===== src/rtl/lsm_sequencer_pkg.sv =====
// Shared definitions for the LM/SM/LA/SA block-transfer sequencer.
package lsm_sequencer_pkg;

  localparam int LSM_ADDR_W = 16;
  localparam int LSM_NREG   = 8;
  localparam int LSM_IDX_W  = 3;

  typedef enum logic [1:0] {
    LSM_IDLE   = 2'd0,
    LSM_ACCESS = 2'd1,
    LSM_DONE   = 2'd2
  } lsm_state_e;

endpackage


===== src/rtl/lsm_sequencer_prienc.sv =====
// Lowest-set-bit priority encoder; R0 has the highest priority.
module lsm_sequencer_prienc #(
  parameter int N     = 8,
  parameter int IDX_W = 3
) (
  input  logic [N-1:0]     vec_i,
  output logic             valid_o,
  output logic [IDX_W-1:0] idx_o
);

  always_comb begin
    valid_o = |vec_i;
    idx_o   = '0;
    // Scan downwards so the lowest set bit is the last one written.
    for (int i = N - 1; i >= 0; i--) begin
      if (vec_i[i]) idx_o = IDX_W'(i);
    end
  end

endmodule


===== src/rtl/lsm_sequencer.sv =====
// Expands LM/SM/LA/SA into one register/memory transfer per cycle, stalling
// the front end until the last transfer has completed.
module lsm_sequencer
  import lsm_sequencer_pkg::*;
#(
  parameter int ADDR_W = LSM_ADDR_W,
  parameter int NREG   = LSM_NREG,
  parameter int IDX_W  = LSM_IDX_W
) (
  input  logic              clk_i,
  input  logic              reset_ni,
  input  logic              start_i,
  input  logic              sig_multiple_i,
  input  logic              sig_all_i,
  input  logic              load_i,
  input  logic [NREG-1:0]   imm8_i,
  input  logic [ADDR_W-1:0] base_addr_i,
  input  logic              stall_in_i,
  output logic              stall_pipe_o,
  output logic [IDX_W-1:0]  reg_addr_o,
  output logic [ADDR_W-1:0] mem_addr_o,
  output logic              mem_read_o,
  output logic              mem_write_o,
  output logic              reg_write_o,
  output logic              done_o
);

  lsm_state_e        state_q;
  logic [NREG-1:0]   mask_q;
  logic [NREG-1:0]   mask_d;
  logic [NREG-1:0]   start_mask;
  logic [ADDR_W-1:0] base_q;
  logic [ADDR_W-1:0] offset_q;
  logic              load_q;
  logic              accept;
  logic              pe_valid;
  logic [IDX_W-1:0]  pe_idx;

  lsm_sequencer_prienc #(.N(NREG), .IDX_W(IDX_W)) u_prienc (
    .vec_i   (mask_q),
    .valid_o (pe_valid),
    .idx_o   (pe_idx)
  );

  assign accept     = (state_q == LSM_IDLE) && start_i && (sig_multiple_i || sig_all_i);
  assign start_mask = sig_all_i ? {NREG{1'b1}} : imm8_i;
  assign mask_d     = mask_q & ~(NREG'(1) << pe_idx);

  always_ff @(posedge clk_i or negedge reset_ni) begin
    if (!reset_ni) begin
      state_q  <= LSM_IDLE;
      mask_q   <= '0;
      base_q   <= '0;
      offset_q <= '0;
      load_q   <= 1'b0;
    end else begin
      case (state_q)
        LSM_IDLE: begin
          if (accept) begin
            mask_q   <= start_mask;
            base_q   <= base_addr_i;
            offset_q <= '0;
            load_q   <= load_i;
            state_q  <= (start_mask != '0) ? LSM_ACCESS : LSM_DONE;
          end
        end
        LSM_ACCESS: begin
          // Offsets advance per completed transfer, independent of list gaps.
          if (!stall_in_i) begin
            mask_q   <= mask_d;
            offset_q <= offset_q + ADDR_W'(1);
            if (mask_d == '0) state_q <= LSM_DONE;
          end
        end
        LSM_DONE: state_q <= LSM_IDLE;
        default:  state_q <= LSM_IDLE;
      endcase
    end
  end

  always_comb begin
    stall_pipe_o = 1'b0;
    reg_addr_o   = '0;
    mem_addr_o   = '0;
    mem_read_o   = 1'b0;
    mem_write_o  = 1'b0;
    reg_write_o  = 1'b0;
    done_o       = 1'b0;
    case (state_q)
      // The accept cycle must already freeze the front end; gate with reset
      // so every output reads 0 while reset is held.
      LSM_IDLE: stall_pipe_o = accept && reset_ni;
      LSM_ACCESS: begin
        stall_pipe_o = 1'b1;
        reg_addr_o   = pe_valid ? pe_idx : '0;
        mem_addr_o   = base_q + offset_q;
        mem_read_o   = load_q;
        mem_write_o  = !load_q;
        reg_write_o  = load_q && !stall_in_i;
      end
      LSM_DONE: done_o = 1'b1;
      default: ;
    endcase
  end

endmodule


===== config.mk =====
export PLATFORM = asap7
export DESIGN_NAME = lsm_sequencer
export DESIGN_NICKNAME = d
export VERILOG_FILES = /design/src/rtl/lsm_sequencer_pkg.sv /design/src/rtl/lsm_sequencer_prienc.sv /design/src/rtl/lsm_sequencer.sv
export SDC_FILE = /design/constraint.sdc
export NUM_CORES = 1
export LEC_CHECK = 0
export BUFFER_PORTS_ARGS = -buffer_cell BUFx4_ASAP7_75t_R
export CORE_ASPECT_RATIO = 1.5
export CORE_MARGIN = 2
export CORE_UTILIZATION = 30
export CORNER = BC
export CTS_BUF_LIST = BUFx16f_ASAP7_75t_R
export CTS_CLUSTER_DIAMETER = 10
export DETAILED_ROUTE_END_ITERATION = 16
export PLACE_DENSITY = 0.59
export RECOVER_POWER = 50
export SLEW_MARGIN = 0
export SYNTH_ARGS = -nofsm -noshare
export SYNTH_HDL_FRONTEND = slang
export SYNTH_HIERARCHICAL = 1
export SYNTH_MINIMUM_KEEP_SIZE = 0
export SYNTH_SLANG_ARGS = --single-unit

===== constraint.sdc =====
# times in ps, capacitances in fF
create_clock -name clk_i -period 260 [get_ports clk_i]
set_clock_uncertainty 10 [all_clocks]
set_input_delay 26 -clock clk_i [delete_from_list [all_inputs] [get_ports clk_i]]
set_output_delay 26 -clock clk_i [all_outputs]
set_load 0.5 [all_outputs]

# [Word level (Yosys, flattened, before mapping)]
# Cells that the tools add are included.
[word_totals] register_bits=43 input_bits=31 elab_cells=58
[op_classes] n_addsub=2 eq_ne=5 n_shift=1 n_mux=28 bitwise_logic=2 n_reduce_logical=15
[ops] op="16-bit two-way mux" count=3
[ops] op="16-bit one-hot mux with 2 select lines" count=1
[ops] op="3-bit two-way mux" count=10
[ops] op="8-bit two-way mux" count=3
[ops] op="16-bit by 1-bit adder with 16-bit output, second input constant" count=1
[ops] op="16-bit adder" count=1
[ops] op="8-bit one-hot mux with 2 select lines" count=1
[ops] op="8-bit bitwise AND" count=1
[ops] op="8-bit zero test" count=1
[ops] op="2-bit two-way mux" count=4
[ops] op="8-bit NOT" count=1
[ops] op="8-bit nonzero test" count=1
[ops] op="8-bit OR reduction" count=1
[ops] op="1-bit by 3-bit left shift with 8-bit output, first input constant" count=1
[ops] op="2-bit inequality test, second input constant" count=3
[ops] op="3-bit AND reduction" count=2
[ops] op="1-bit logical AND" count=4
[ops] op="1-bit two-way mux" count=4
[ops] op="2-bit one-hot mux with 2 select lines" count=1
[ops] op="2-bit by 1-bit equality test with 1-bit output, second input constant" count=1
[ops] op="2-bit equality test, second input constant" count=1
[ops] op="1-bit zero test" count=2
[ops] op="2-bit zero test" count=1
[ops] op="1-bit one-hot mux with 2 select lines" count=1
[ops] op="other kinds (3)" count=3

# [Logic depth before layout (Yosys ltp)]
# Gate-level depths: netlist of the first run.
[logic_depth] ltp_word=15 depth_mapped=10 depth_no_buf=10

# [By module]
# Netlist of the first run, hierarchy kept.
[modules_own_cells] mod="lsm_sequencer" n_inst=1 cells_each=367 area_each_um2=49.630 seq_area_each_um2=16.300
[modules_own_cells] mod="lsm_sequencer_prienc" n_inst=1 cells_each=17 area_each_um2=1.429 seq_area_each_um2=0.000

# [Least setup slack after synthesis of the first run]
# Ideal clock, no wire load.
[synth_path] path_kind="flip-flop to flip-flop" start="register mask_q[6]" end="register state_q[1]" setup_ps=14.7 arrival_ps=223.5 t_required_ps=235.3 path_slack_ps=11.8 stages_incl_launch_ff=11 n_path_buf=0 cell_sequence="DFFASRHQNx1 > INVx1 > INVx1 > AO21x1 > AO221x1 > INVx1 > AO31x2 > AO32x1 > AO21x1 > AND5x1 > AO21x1"
[synth_between] elab_chain_len=13
[synth_rtl] element="start: declaration" line="lsm_sequencer.sv:29" source="logic [NREG-1:0] mask_q;"
[synth_rtl] element="start signal: assignment" line="lsm_sequencer.sv:60" source="mask_q <= start_mask;"
[synth_rtl] element="start signal: assignment" line="lsm_sequencer.sv:70" source="mask_q <= mask_d;"
[synth_rtl] element="3-bit two-way mux (7 in a row)" line="lsm_sequencer_prienc.sv:16" source="if (vec_i[i]) idx_o = IDX_W'(i);"
[synth_rtl] element="via pe_idx[0]" line="lsm_sequencer.sv:37" source="logic [IDX_W-1:0] pe_idx;"
[synth_rtl] element="1-bit by 3-bit left shift with 8-bit output" line="lsm_sequencer.sv:47" source="assign mask_d = mask_q & ~(NREG'(1) << pe_idx);"
[synth_rtl] element="8-bit NOT" line="lsm_sequencer.sv:47"
[synth_rtl] element="8-bit bitwise AND" line="lsm_sequencer.sv:47"
[synth_rtl] element="8-bit zero test" line="lsm_sequencer.sv:72" source="if (mask_d == '0) state_q <= LSM_DONE;"
[synth_rtl] element="2-bit inequality test (no line)"
[synth_rtl] element="3-bit AND reduction (no line)"
[synth_rtl] element="end signal: assignment" line="lsm_sequencer.sv:64" source="state_q <= (start_mask != '0) ? LSM_ACCESS : LSM_DONE;"
[synth_rtl] element="end: declaration" line="lsm_sequencer.sv:28" source="lsm_state_e state_q;"
# The timed path passes the listed nets, and every way through them passes these cells.
# A chain may end at the register's enable or synchronous reset.

# [Worst setup path in the final report of the first run]
[layout_path] start="register base_q[3]" end="output port mem_addr_o[15]"
[layout_between] elab_chain_len=2
[layout_rtl] element="start: declaration" line="lsm_sequencer.sv:32" source="logic [ADDR_W-1:0] base_q;"
[layout_rtl] element="start signal: assignment" line="lsm_sequencer.sv:61" source="base_q <= base_addr_i;"
[layout_rtl] element="16-bit adder" line="lsm_sequencer.sv:96" source="mem_addr_o = base_q + offset_q;"
[layout_rtl] element="16-bit two-way mux" line="lsm_sequencer.sv:89" source="case (state_q)"
[layout_rtl] element="end: declaration" line="lsm_sequencer.sv:21" source="output logic [ADDR_W-1:0] mem_addr_o,"
# No other way between the ends.

==> results of run 1 <==
[flip-flops by register name (all words and copies together), names as in the netlist]
| register | cells |
|---|---|
| offset_q | 16 |
| load_q | 1 |
| state_q | 2 |
| mask_q | 8 |
| base_q | 16 |
[metrics by stage]
step	setup slack [ps]	TNS, ps	instance area (sq um)	instances
4_1_cts	-30.5	-189	66.9	629
6_report	-26.8	-181	67.6	636
2_1_floorplan	11.8	0	52.9	426
5_1_grt	-32.3	-250	67.6	636
3_5_place_dp	-3.85	-5.42	64.0	618
3_3_place_gp	-1.60	-1.60	64.0	618
[worst max-delay path by stage]
stage,end,slack [ps],cells past startpoint
2_1_floorplan,state_q[1],12,10
3_3_place_gp,mem_addr_o[13],-2,7
3_5_place_dp,mem_addr_o[13],-4,7
4_1_cts,mem_addr_o[15],-31,7
5_1_grt,mem_addr_o[13],-32,7
6_report,mem_addr_o[15],-27,7
[layout make-up]
| type | instances | share of cell area [%] |
|---|---|---|
| Tap cell | 116 | 5.00 |
| Multi-Input combinational cell | 285 | 47.0 |
| Tie cell | 43 | 2.78 |
| Clock buffer | 5 | 2.37 |
| Clock inverter | 3 | 0.280 |
| Sequential cell | 43 | 24.1 |
| Timing Repair Buffer | 113 | 16.6 |
| Inverter | 28 | 1.83 |
[kinds of logic (layout without fill, tap and decap cells)]
logic type	Yosys count	in the layout	synth area share [%]
xor gates and xnor gates	34	34	10.8
adders and majority gates	8	8	2.20
and+or+nand+nor	148	148	26.2
other	1	43	0.0857
AOI/OAI and AO/OA	95	95	21.9
buffers and inverters	55	149	6.88
DFF	43	43	31.9
[worst max-delay path, delay by kind of cell, from the launching register on]
family	cells	cell delay [ps]
buf+inv	1	13
xor+xnor	1	23
simple gates	1	37
compound gates	4	87
flops	1	56
[power by group through the flow]
stage / clock network, mW / registers [mW] / logic, mW
floorplan: 0 / 0.496 / 1.31
global placement: 0 / 0.541 / 1.81
detailed placement: 0 / 0.543 / 1.82
CTS: 0.290 / 0.538 / 1.94
global route: 0.296 / 0.543 / 2.07
finish: 0.286 / 0.533 / 1.99
[synthesized netlist by cell type (all sizes together), types with 6 or more instances]
cell type	number	area [sq um]
AND2	23	2.01
OR2	15	1.31
OAI21	10	1.17
NAND2	21	1.84
INV	28	1.22
OR3	18	1.59
MAJ	7	0.919
OA21	12	1.22
AOI21	9	1.05
AND3	20	1.75
XOR2	16	2.58
OR4	7	0.744
BUF	27	2.29
AO21	35	3.08
DFFASRHQN	43	16.3
OA211	6	0.700
XNOR2	18	2.92
NOR2	34	2.97
[per-layer routing]
layer  up-vias  routed length, um  track usage, %
M1        1529                  -               -
M2        2129                411            9.27
M3         190                606            10.3
M4          28                 92            1.46
M5           0                 47            1.72
M6           0                  0               0
M7           -                  0               0
[timing repair]
item / 4_1_cts / 5_1_grt
resized for setup: 27 / 3
setup endpoints to repair: 11 / 17
hold buffers: 0 / 0
setup buffers: 3 / 9
pin swaps: 24 / 11
==> impl_metrics.env, run 1 <==
export IMPL_status="complete, but fails checks"
export IMPL_violations="setup timing"
export IMPL_fp_coreArea_sq_um=166
export IMPL_syn_instance_count=384
export IMPL_dieHeight_um=20.0
export IMPL_ys_warn_count=33
export IMPL_pwr_density_cell_nw_per_um2=41500
export IMPL_synth_flop_cell="DFFASRHQNx1"
export IMPL_async_flop_share_pct=100
export IMPL_multi_input_area_sq_um=31.8
export IMPL_critical_path_cell_chain="XNOR2x1, OR5x1, OA211x2, OAI21x1, AOI211x1, AO21x1, BUFx4f"
export IMPL_synth_seq_cells=43
export IMPL_dp_hpwl_um=957
export IMPL_vias=3876
export IMPL_num_fill_cells=837
export IMPL_p_leak_nw=41.5
export IMPL_crit_type="flop to output pin"
export IMPL_cpPeakStageDelay_ps=56
export IMPL_max_vdd_ir_drop_mv=14.6
export IMPL_min_period_ps=287
export IMPL_area_growth_pct=32.4
export IMPL_seqCellArea_sq_um=16.3
export IMPL_clockPowerShare_pct=10.2
export IMPL_total_power_mw=2.81
export IMPL_hold_viol=0
export IMPL_numPortBuffers=54
export IMPL_synth_avg_cell_area_sq_um=0.133
export IMPL_layout_commonest_cell="BUFx3"
export IMPL_path_max_fanout=5
export IMPL_rsz0062_at_grt="yes"
export IMPL_worstHoldPathCells=2
export IMPL_drt_wl_total_um=1160
export IMPL_dr_pass1_iters=4
export IMPL_setup_viol=10
export IMPL_hold_end="load_q"
export IMPL_cp_arrival_ps=251
export IMPL_reg2reg_to="offset_q[14]"
export IMPL_cts_max_path_buffers=2
export IMPL_final_cell_mix="BUFx3 (55), DFFASRHQNx1 (43), TIEHIx1 (43), BUFx4 (42), AO21x1 (34)"
export IMPL_finalMaxSlewViolations=0
export IMPL_synth_cell_type_count=42
export IMPL_cts_buffers=5
export IMPL_io_pins=55
export IMPL_die_area_sq_um=293
export IMPL_drive_gt1_share_pct=44.8
export IMPL_synth_area_sq_um=51.1
export IMPL_required_ps=224
export IMPL_cp_start_kind="flop"
export IMPL_tightestPinTransition_ps=156
export IMPL_r2r_start="offset_q[3]"
export IMPL_grt_pass1_wl_um=1810
export IMPL_first_global_vias=3686
export IMPL_dieWidth_um=14.7
export IMPL_regToRegSetupSlack_ps=5
export IMPL_grt_max_degree=44
export IMPL_drv_cap=0
export IMPL_root_buffer="BUFx16f"
export IMPL_row_count=58
export IMPL_nets=551
export IMPL_ant_nets=0
export IMPL_fmax_mhz=3490
export IMPL_end_kind="output pin"
export IMPL_setup_worst_path_start="base_q[3]"
export IMPL_clk_latency_ps=33
export IMPL_cts_sinks=43
export IMPL_cts_tree="done"
export IMPL_p_comb_share_pct=70.8
export IMPL_p_seq_share_pct=19.0
export IMPL_switchingPower_mw=1.03
export IMPL_place_gp_congestion=0.561
export IMPL_final_util_pct=40.8
export IMPL_start_util_pct=30.8
export IMPL_setup_slack_ps=-26.8
export IMPL_switching_share_pct=36.6
export IMPL_drcViolationCount=0
export IMPL_cts_max_level=2
export IMPL_routedWlPerCell_um=1.82
export IMPL_slowest_stage="DFFASRHQNx1"
export IMPL_timing_final_crit_share_pct=110
export IMPL_cts_clk_slew_worst_paths_ps=12
export IMPL_hold_path_class="input port to flop"
export IMPL_grt_use_total_pct=4.72
export IMPL_min_from="load_i"
export IMPL_rr_worst_depth=7
export IMPL_p_int_mw=1.78
export IMPL_yosysSeqAreaShare_pct=31.9
export IMPL_viasPerCell=6.09
export IMPL_holdWs_ps=1.04
export IMPL_drt_first_iter_violations=88
export IMPL_max_slew_margin_pct=51.3
export IMPL_grt_overflow_total=0
export IMPL_n_antenna_cell=0
Note: power is estimated with default switching activity, not from simulation.
==> run 2: changes to the inputs <==
- CORE_MARGIN: 2 -> not set
- SKIP_LAST_GASP: not set -> 1
==> run 2 against run 1 <==
  * The run still ends with setup timing unresolved
  * Hold slack improved by 0.26 ps
  * Combinational power decreased by 3%
  * Total power is 1.7% lower
  * Cell count rose by 0.16%
  * Die area decreased by 22%
  * Global-route usage rose by 1.4 points
  * Critical endpoint unchanged
  * Largest power group unchanged
==> impl_metrics.env, run 2 (synthesized netlist as in run 1, its figures left out) <==
export IMPL_status="complete, but fails checks"
export IMPL_violations="setup timing"
export IMPL_cts_max_path_buffers=2
export IMPL_grt_max_degree=44
export IMPL_io_pins=55
export IMPL_drt_wl_total_um=1110
export IMPL_cts_buffers=5
export IMPL_max_vdd_ir_drop_mv=14.8
export IMPL_dieWidth_um=12.7
export IMPL_slowest_stage="DFFASRHQNx1"
export IMPL_cts_tree="done"
export IMPL_rsz0062_at_grt="yes"
export IMPL_grt_use_total_pct=6.16
export IMPL_dr_pass1_iters=4
export IMPL_fp_coreArea_sq_um=166
export IMPL_crit_type="flop to output pin"
export IMPL_layout_commonest_cell="BUFx3"
export IMPL_finalMaxSlewViolations=0
export IMPL_p_leak_nw=40.9
export IMPL_cts_max_level=2
export IMPL_grt_overflow_total=0
export IMPL_critical_path_cell_chain="OA211x2, OR5x1, OA211x2, OAI21x1, AOI211x1, AO21x1, BUFx4f"
export IMPL_drt_first_iter_violations=53
export IMPL_drive_gt1_share_pct=45.1
export IMPL_grt_pass1_wl_um=1810
export IMPL_place_gp_congestion=0.534
export IMPL_layout_cells_non_filler=637
export IMPL_cts_clk_slew_worst_paths_ps=10
export IMPL_min_period_ps=285
export IMPL_setup_slack_ps=-24.7
export IMPL_timing_final_crit_share_pct=110
export IMPL_vias=3809
export IMPL_cp_start_kind="flop"
export IMPL_clk_latency_ps=33
export IMPL_tightestPinTransition_ps=149
export IMPL_setup_viol=10
export IMPL_required_ps=224
export IMPL_place_ws_ps=-3.51
export IMPL_cts_sinks=43
export IMPL_hold_path_class="input port to flop"
export IMPL_die_area_sq_um=227
export IMPL_n_antenna_cell=0
export IMPL_routedWlPerCell_um=1.75
export IMPL_viasPerCell=5.98
export IMPL_wl_m2_um=394
export IMPL_cp_arrival_ps=249
export IMPL_max_slew_margin_pct=53.6
export IMPL_critical_path_buf_inv_count=1
export IMPL_hold_viol=0
export IMPL_ant_nets=0
export IMPL_numPortBuffers=54
export IMPL_root_buffer="BUFx16f"
export IMPL_row_count=58
export IMPL_pwr_density_cell_nw_per_um2=41000
export IMPL_start_util_pct=30.8
export IMPL_dp_hpwl_um=898
export IMPL_dp_cells=619
export IMPL_final_cell_mix="BUFx3 (54), DFFASRHQNx1 (43), TIEHIx1 (43), BUFx4 (43), AO21x1 (34)"
export IMPL_cpPeakStageDelay_ps=50
export IMPL_drcViolationCount=0
export IMPL_dieHeight_um=18.0
export IMPL_reg_top3="base_q (16), offset_q (16), mask_q (8)"
export IMPL_cp_top_family="compound AO/OA/AOI/OAI gates"
export IMPL_first_global_vias=3898
export IMPL_routed_wl_m3_um=609
export IMPL_area_growth_pct=31.9
export IMPL_path_max_fanout=5
export IMPL_nets=552
export IMPL_end_kind="output pin"
export IMPL_wl_m4_um=74
export IMPL_fmax_mhz=3510
export IMPL_drv_cap=0
export IMPL_crit_path_frequent_cell="OA211x2"
## run 2: cell types whose count changed in the layout (fill, tap and decap cells not counted), sizes merged
| cell | previous run | this run |
|---|---|---|
| BUF | 118 | 119 |
## run 2: final cells by class
type,instances,area (sq um)
clock buffer,5,1.60
clock inverter,3,0.190
fill,829,98.4
inverter,28,1.25
multi-input combinational,285,31.7
sequential,43,16.3
tap,116,3.38
tie,43,1.88
timing repair buffer,114,11.1
## run 2: timing repair
| item | in CTS | in global routing |
|---|---|---|
| hold buffers | 2 | 0 |
| gates resized for setup | 16 | 10 |
| endpoints found under the setup margin | 11 | 16 |
| pin swaps | 21 | 10 |
| setup buffers | 8 | 3 |
| endpoints found under the hold margin | 2 | 0 |
## run 2: path summary, 6_finish.rpt
kind / start / end / slack, ps / cells after the start
max in group asynchronous: reset_ni / base_q[11] / 181 / 2
worst max register to register: offset_q[4] / offset_q[15] / 8 / 8
worst min register to register: offset_q[15] / offset_q[15] / 41 / 2
min in group asynchronous: reset_ni / base_q[4] / 30 / 2
worst min-delay path: base_addr_i[10] / base_q[10] / 1 / 2
worst max-delay path: offset_q[1] / mem_addr_o[15] / -25 / 7
## run 2: power by group
group | switching, mW | leakage [nW] | internal, mW
clock network | 0.107 | 1.74 | 0.179
logic | 0.765 | 34.4 | 1.17
registers | 0.145 | 4.82 | 0.390
total | 1.02 | 40.9 | 1.74
## run 2: worst register-to-register path, delay by kind of cell, from the launching register on
kind | cells | stage delay [ps]
buf+inv | 2 | 35
flops | 1 | 51
simple gates | 4 | 102
compound gates | 1 | 22
xor+xnor | 1 | 19
## run 2: stage by stage
| stage | TNS [ps] | cell area (sq um) | power, mW | utilization (%) | hold WS (ps) |
|---|---|---|---|---|---|
| final | -164 | 67.4 | 2.76 | 40.6 | 1.30 |
| after floorplan | 0 | 52.9 | 1.80 | - | -0.903 |
| after CTS | -194 | 67.1 | 2.73 | 40.5 | 0.0565 |
| after detailed placement | -4.66 | 63.9 | 2.35 | 38.6 | 36.4 |
| after global routing | -249 | 67.4 | 2.86 | 40.6 | 0.873 |
| after global placement | -0.404 | 63.9 | 2.34 | 38.6 | 36.5 |
## run 2: metal layers
| layer | part of all wire (%) | global-route usage (%) | up-vias |
|---|---|---|---|
| M1 | - | - | 1532 |
| M2 | 35 | 12.0 | 2087 |
| M3 | 55 | 14.1 | 159 |
| M4 | 6.7 | 1.92 | 31 |
| M5 | 3.0 | 1.79 | 0 |
| M6 | 0 | 0 | 0 |
| M7 | 0 | 0 | - |
==> run 3: changes to the inputs <==
--- a/constraint.sdc
+++ b/constraint.sdc
@@ -4,3 +4,3 @@
 set_input_delay 26 -clock clk_i [delete_from_list [all_inputs] [get_ports clk_i]]
 set_output_delay 26 -clock clk_i [all_outputs]
-set_load 0.5 [all_outputs]
+set_load 2 [all_outputs]
==> run 3 against run 2 <==
  * Core utilization grew 0.62 points
  * Global-route usage about the same
  * The run still ends with setup timing unresolved
  * Wire length up 1.1%
  * Non-clock buffer count is 8 higher
  * Design area rose by 1.5%
  * Critical endpoint is now mem_addr_o[13]
  * Highest routed layer unchanged
  * Sequential share of layout area is 0.37 points lower
  * Combinational power is 8% higher
  * Total power increased by 5.6%
==> impl_metrics.env, run 3 (synthesized netlist as in run 1, its figures left out) <==
export IMPL_grt_overflow_total=0
export IMPL_rr_worst_depth=10
export IMPL_cts_max_level=2
export IMPL_cts_buffers=5
export IMPL_regToRegSetupSlack_ps=8
export IMPL_fmax_mhz=3510
export IMPL_end_kind="output pin"
export IMPL_drive_gt1_share_pct=46.1
export IMPL_drt_wl_total_um=1120
export IMPL_dieHeight_um=18.0
export IMPL_cp_start_kind="flop"
export IMPL_dr_pass1_iters=4
export IMPL_p_int_mw=1.80
export IMPL_final_cell_mix="BUFx3 (61), BUFx4 (44), DFFASRHQNx1 (43), TIEHIx1 (43), AO21x1 (34)"
export IMPL_grt_use_total_pct=6.20
export IMPL_cts_clk_slew_worst_paths_ps=10
export IMPL_row_count=58
export IMPL_status="complete, but fails checks"
export IMPL_area_growth_pct=34.0
export IMPL_dp_cells=622
export IMPL_drcViolationCount=0
export IMPL_grt_max_degree=44
export IMPL_ant_nets=0
export IMPL_worstHoldPathCells=2
export IMPL_fin_tns_setup_ps=-168
export IMPL_viasPerCell=6.04
export IMPL_numPortBuffers=54
export IMPL_vias=3898
export IMPL_p_seq_share_pct=18.2
export IMPL_r2r_start="mask_q[0]"
export IMPL_first_global_vias=3925
export IMPL_max_slew_margin_pct=52.5
export IMPL_tightestPinTransition_ps=152
export IMPL_routedWlPerCell_um=1.74
export IMPL_hold_viol=0
export IMPL_cp_arrival_ps=249
export IMPL_die_area_sq_um=227
export IMPL_timing_final_crit_share_pct=110
export IMPL_clockPowerShare_pct=10.0
export IMPL_setup_viol=10
export IMPL_min_from="load_i"
export IMPL_place_gp_congestion=0.534
export IMPL_grt_pass1_wl_um=1840
export IMPL_fp_coreArea_sq_um=166
export IMPL_drt_first_iter_violations=56
export IMPL_rsz0062_at_grt="yes"
export IMPL_finalMaxSlewViolations=0
export IMPL_n_antenna_cell=0
export IMPL_reg2reg_to="state_q[1]"
export IMPL_cts_sinks=43
export IMPL_io_pins=55
export IMPL_dp_hpwl_um=912
export IMPL_num_fill_cells=851
export IMPL_p_leak_nw=42.2
export IMPL_layout_cells_non_filler=645
export IMPL_required_ps=224
export IMPL_setup_slack_ps=-25.0
export IMPL_p_comb_share_pct=71.8
export IMPL_cts_tree="done"
export IMPL_path_max_fanout=5
export IMPL_max_vdd_ir_drop_mv=15.0
export IMPL_final_util_pct=41.3
export IMPL_start_util_pct=30.8
export IMPL_dieWidth_um=12.7
export IMPL_hold_end="load_q"
export IMPL_setup_worst_path_start="offset_q[4]"
export IMPL_hold_path_class="input port to flop"
export IMPL_switching_share_pct=38.1
export IMPL_root_buffer="BUFx16f"
export IMPL_pwr_density_cell_nw_per_um2=42600
export IMPL_layout_commonest_cell="BUFx3"
export IMPL_reg_top3="base_q (16), offset_q (16), mask_q (8)"
export IMPL_nets=560
export IMPL_min_period_ps=285
export IMPL_switchingPower_mw=1.11
export IMPL_drv_cap=0
export IMPL_crit_type="flop to output pin"
export IMPL_cts_max_path_buffers=2
export IMPL_violations="setup timing"
export IMPL_clk_latency_ps=33
## run 3: cell count changes in the layout (fill, tap and decap cells not counted), sizes merged
cell | previous run | this run
BUF | 119 | 127
## run 3: metal layers
layer / global-route usage [%] / wire length [um] / vias up
M5: 1.79 / 37 / 0
M4: 1.57 / 74 / 32
M3: 14.3 / 618 / 163
M6: 0 / 0 / 0
M2: 12.3 / 394 / 2154
M1: - / - / 1549
M7: 0 / 0 / -
## run 3: worst max-delay path by stage
| stage | to | cells past startpoint | slack, ps |
|---|---|---|---|
| 2_1_floorplan | mem_addr_o[13] | 6 | 8 |
| 3_3_place_gp | mem_addr_o[13] | 7 | -2 |
| 3_5_place_dp | mem_addr_o[13] | 7 | -4 |
| 4_1_cts | mem_addr_o[15] | 7 | -29 |
| 5_1_grt | mem_addr_o[13] | 7 | -34 |
| 6_report | mem_addr_o[13] | 7 | -25 |
## run 3: power groups by stage
stage	clock, mW	sequential, mW	combinational (mW)
3_3_place_gp	0	0.540	1.90
2_1_floorplan	0	0.496	1.39
5_1_grt	0.301	0.543	2.18
3_5_place_dp	0	0.543	1.90
4_1_cts	0.295	0.533	2.09
6_report	0.290	0.531	2.09
## run 3: cell type report
type | instances | area (sq um) | share of cell area, %
well taps | 116 | 3.38 | 4.95
multi-input cells | 285 | 31.8 | 46.5
inverters | 28 | 1.25 | 1.83
flip-flops and latches | 43 | 16.3 | 23.8
clock inverters | 3 | 0.233 | 0.341
repair buffers | 122 | 12.0 | 17.5
clock buffers | 5 | 1.60 | 2.34
tie cells | 43 | 1.88 | 2.75
## run 3: repair_timing
item | in CTS | in global routing
setup buffers | 15 | 3
cloned | 0 | 0
resized for setup | 24 | 5
hold buffers | 1 | 0
endpoints found under the hold margin | 1 | 0
pin swaps | 26 | 13
endpoints found under the setup margin | 11 | 14
## run 3: through the flow
step	power, mW	hold slack [ps]	area (sq um)	setup slack (ps)
6_report	2.91	0.997	68.4	-25.0
5_1_grt	3.02	0.239	68.4	-34.2
4_1_cts	2.92	0.211	68.3	-28.6
3_5_place_dp	2.45	36.5	64.2	-4.17
3_3_place_gp	2.44	36.5	64.2	-1.98
2_1_floorplan	1.88	-0.903	52.9	7.95
## run 3: critical path: stages (launching register included)
cell	delay, ps
DFFASRHQNx1	51
XNOR2x2	30
OR5x1	32
OA211x2	27
OAI21x1	21
AOI211x1	16
AO21x1	18
BUFx4	19
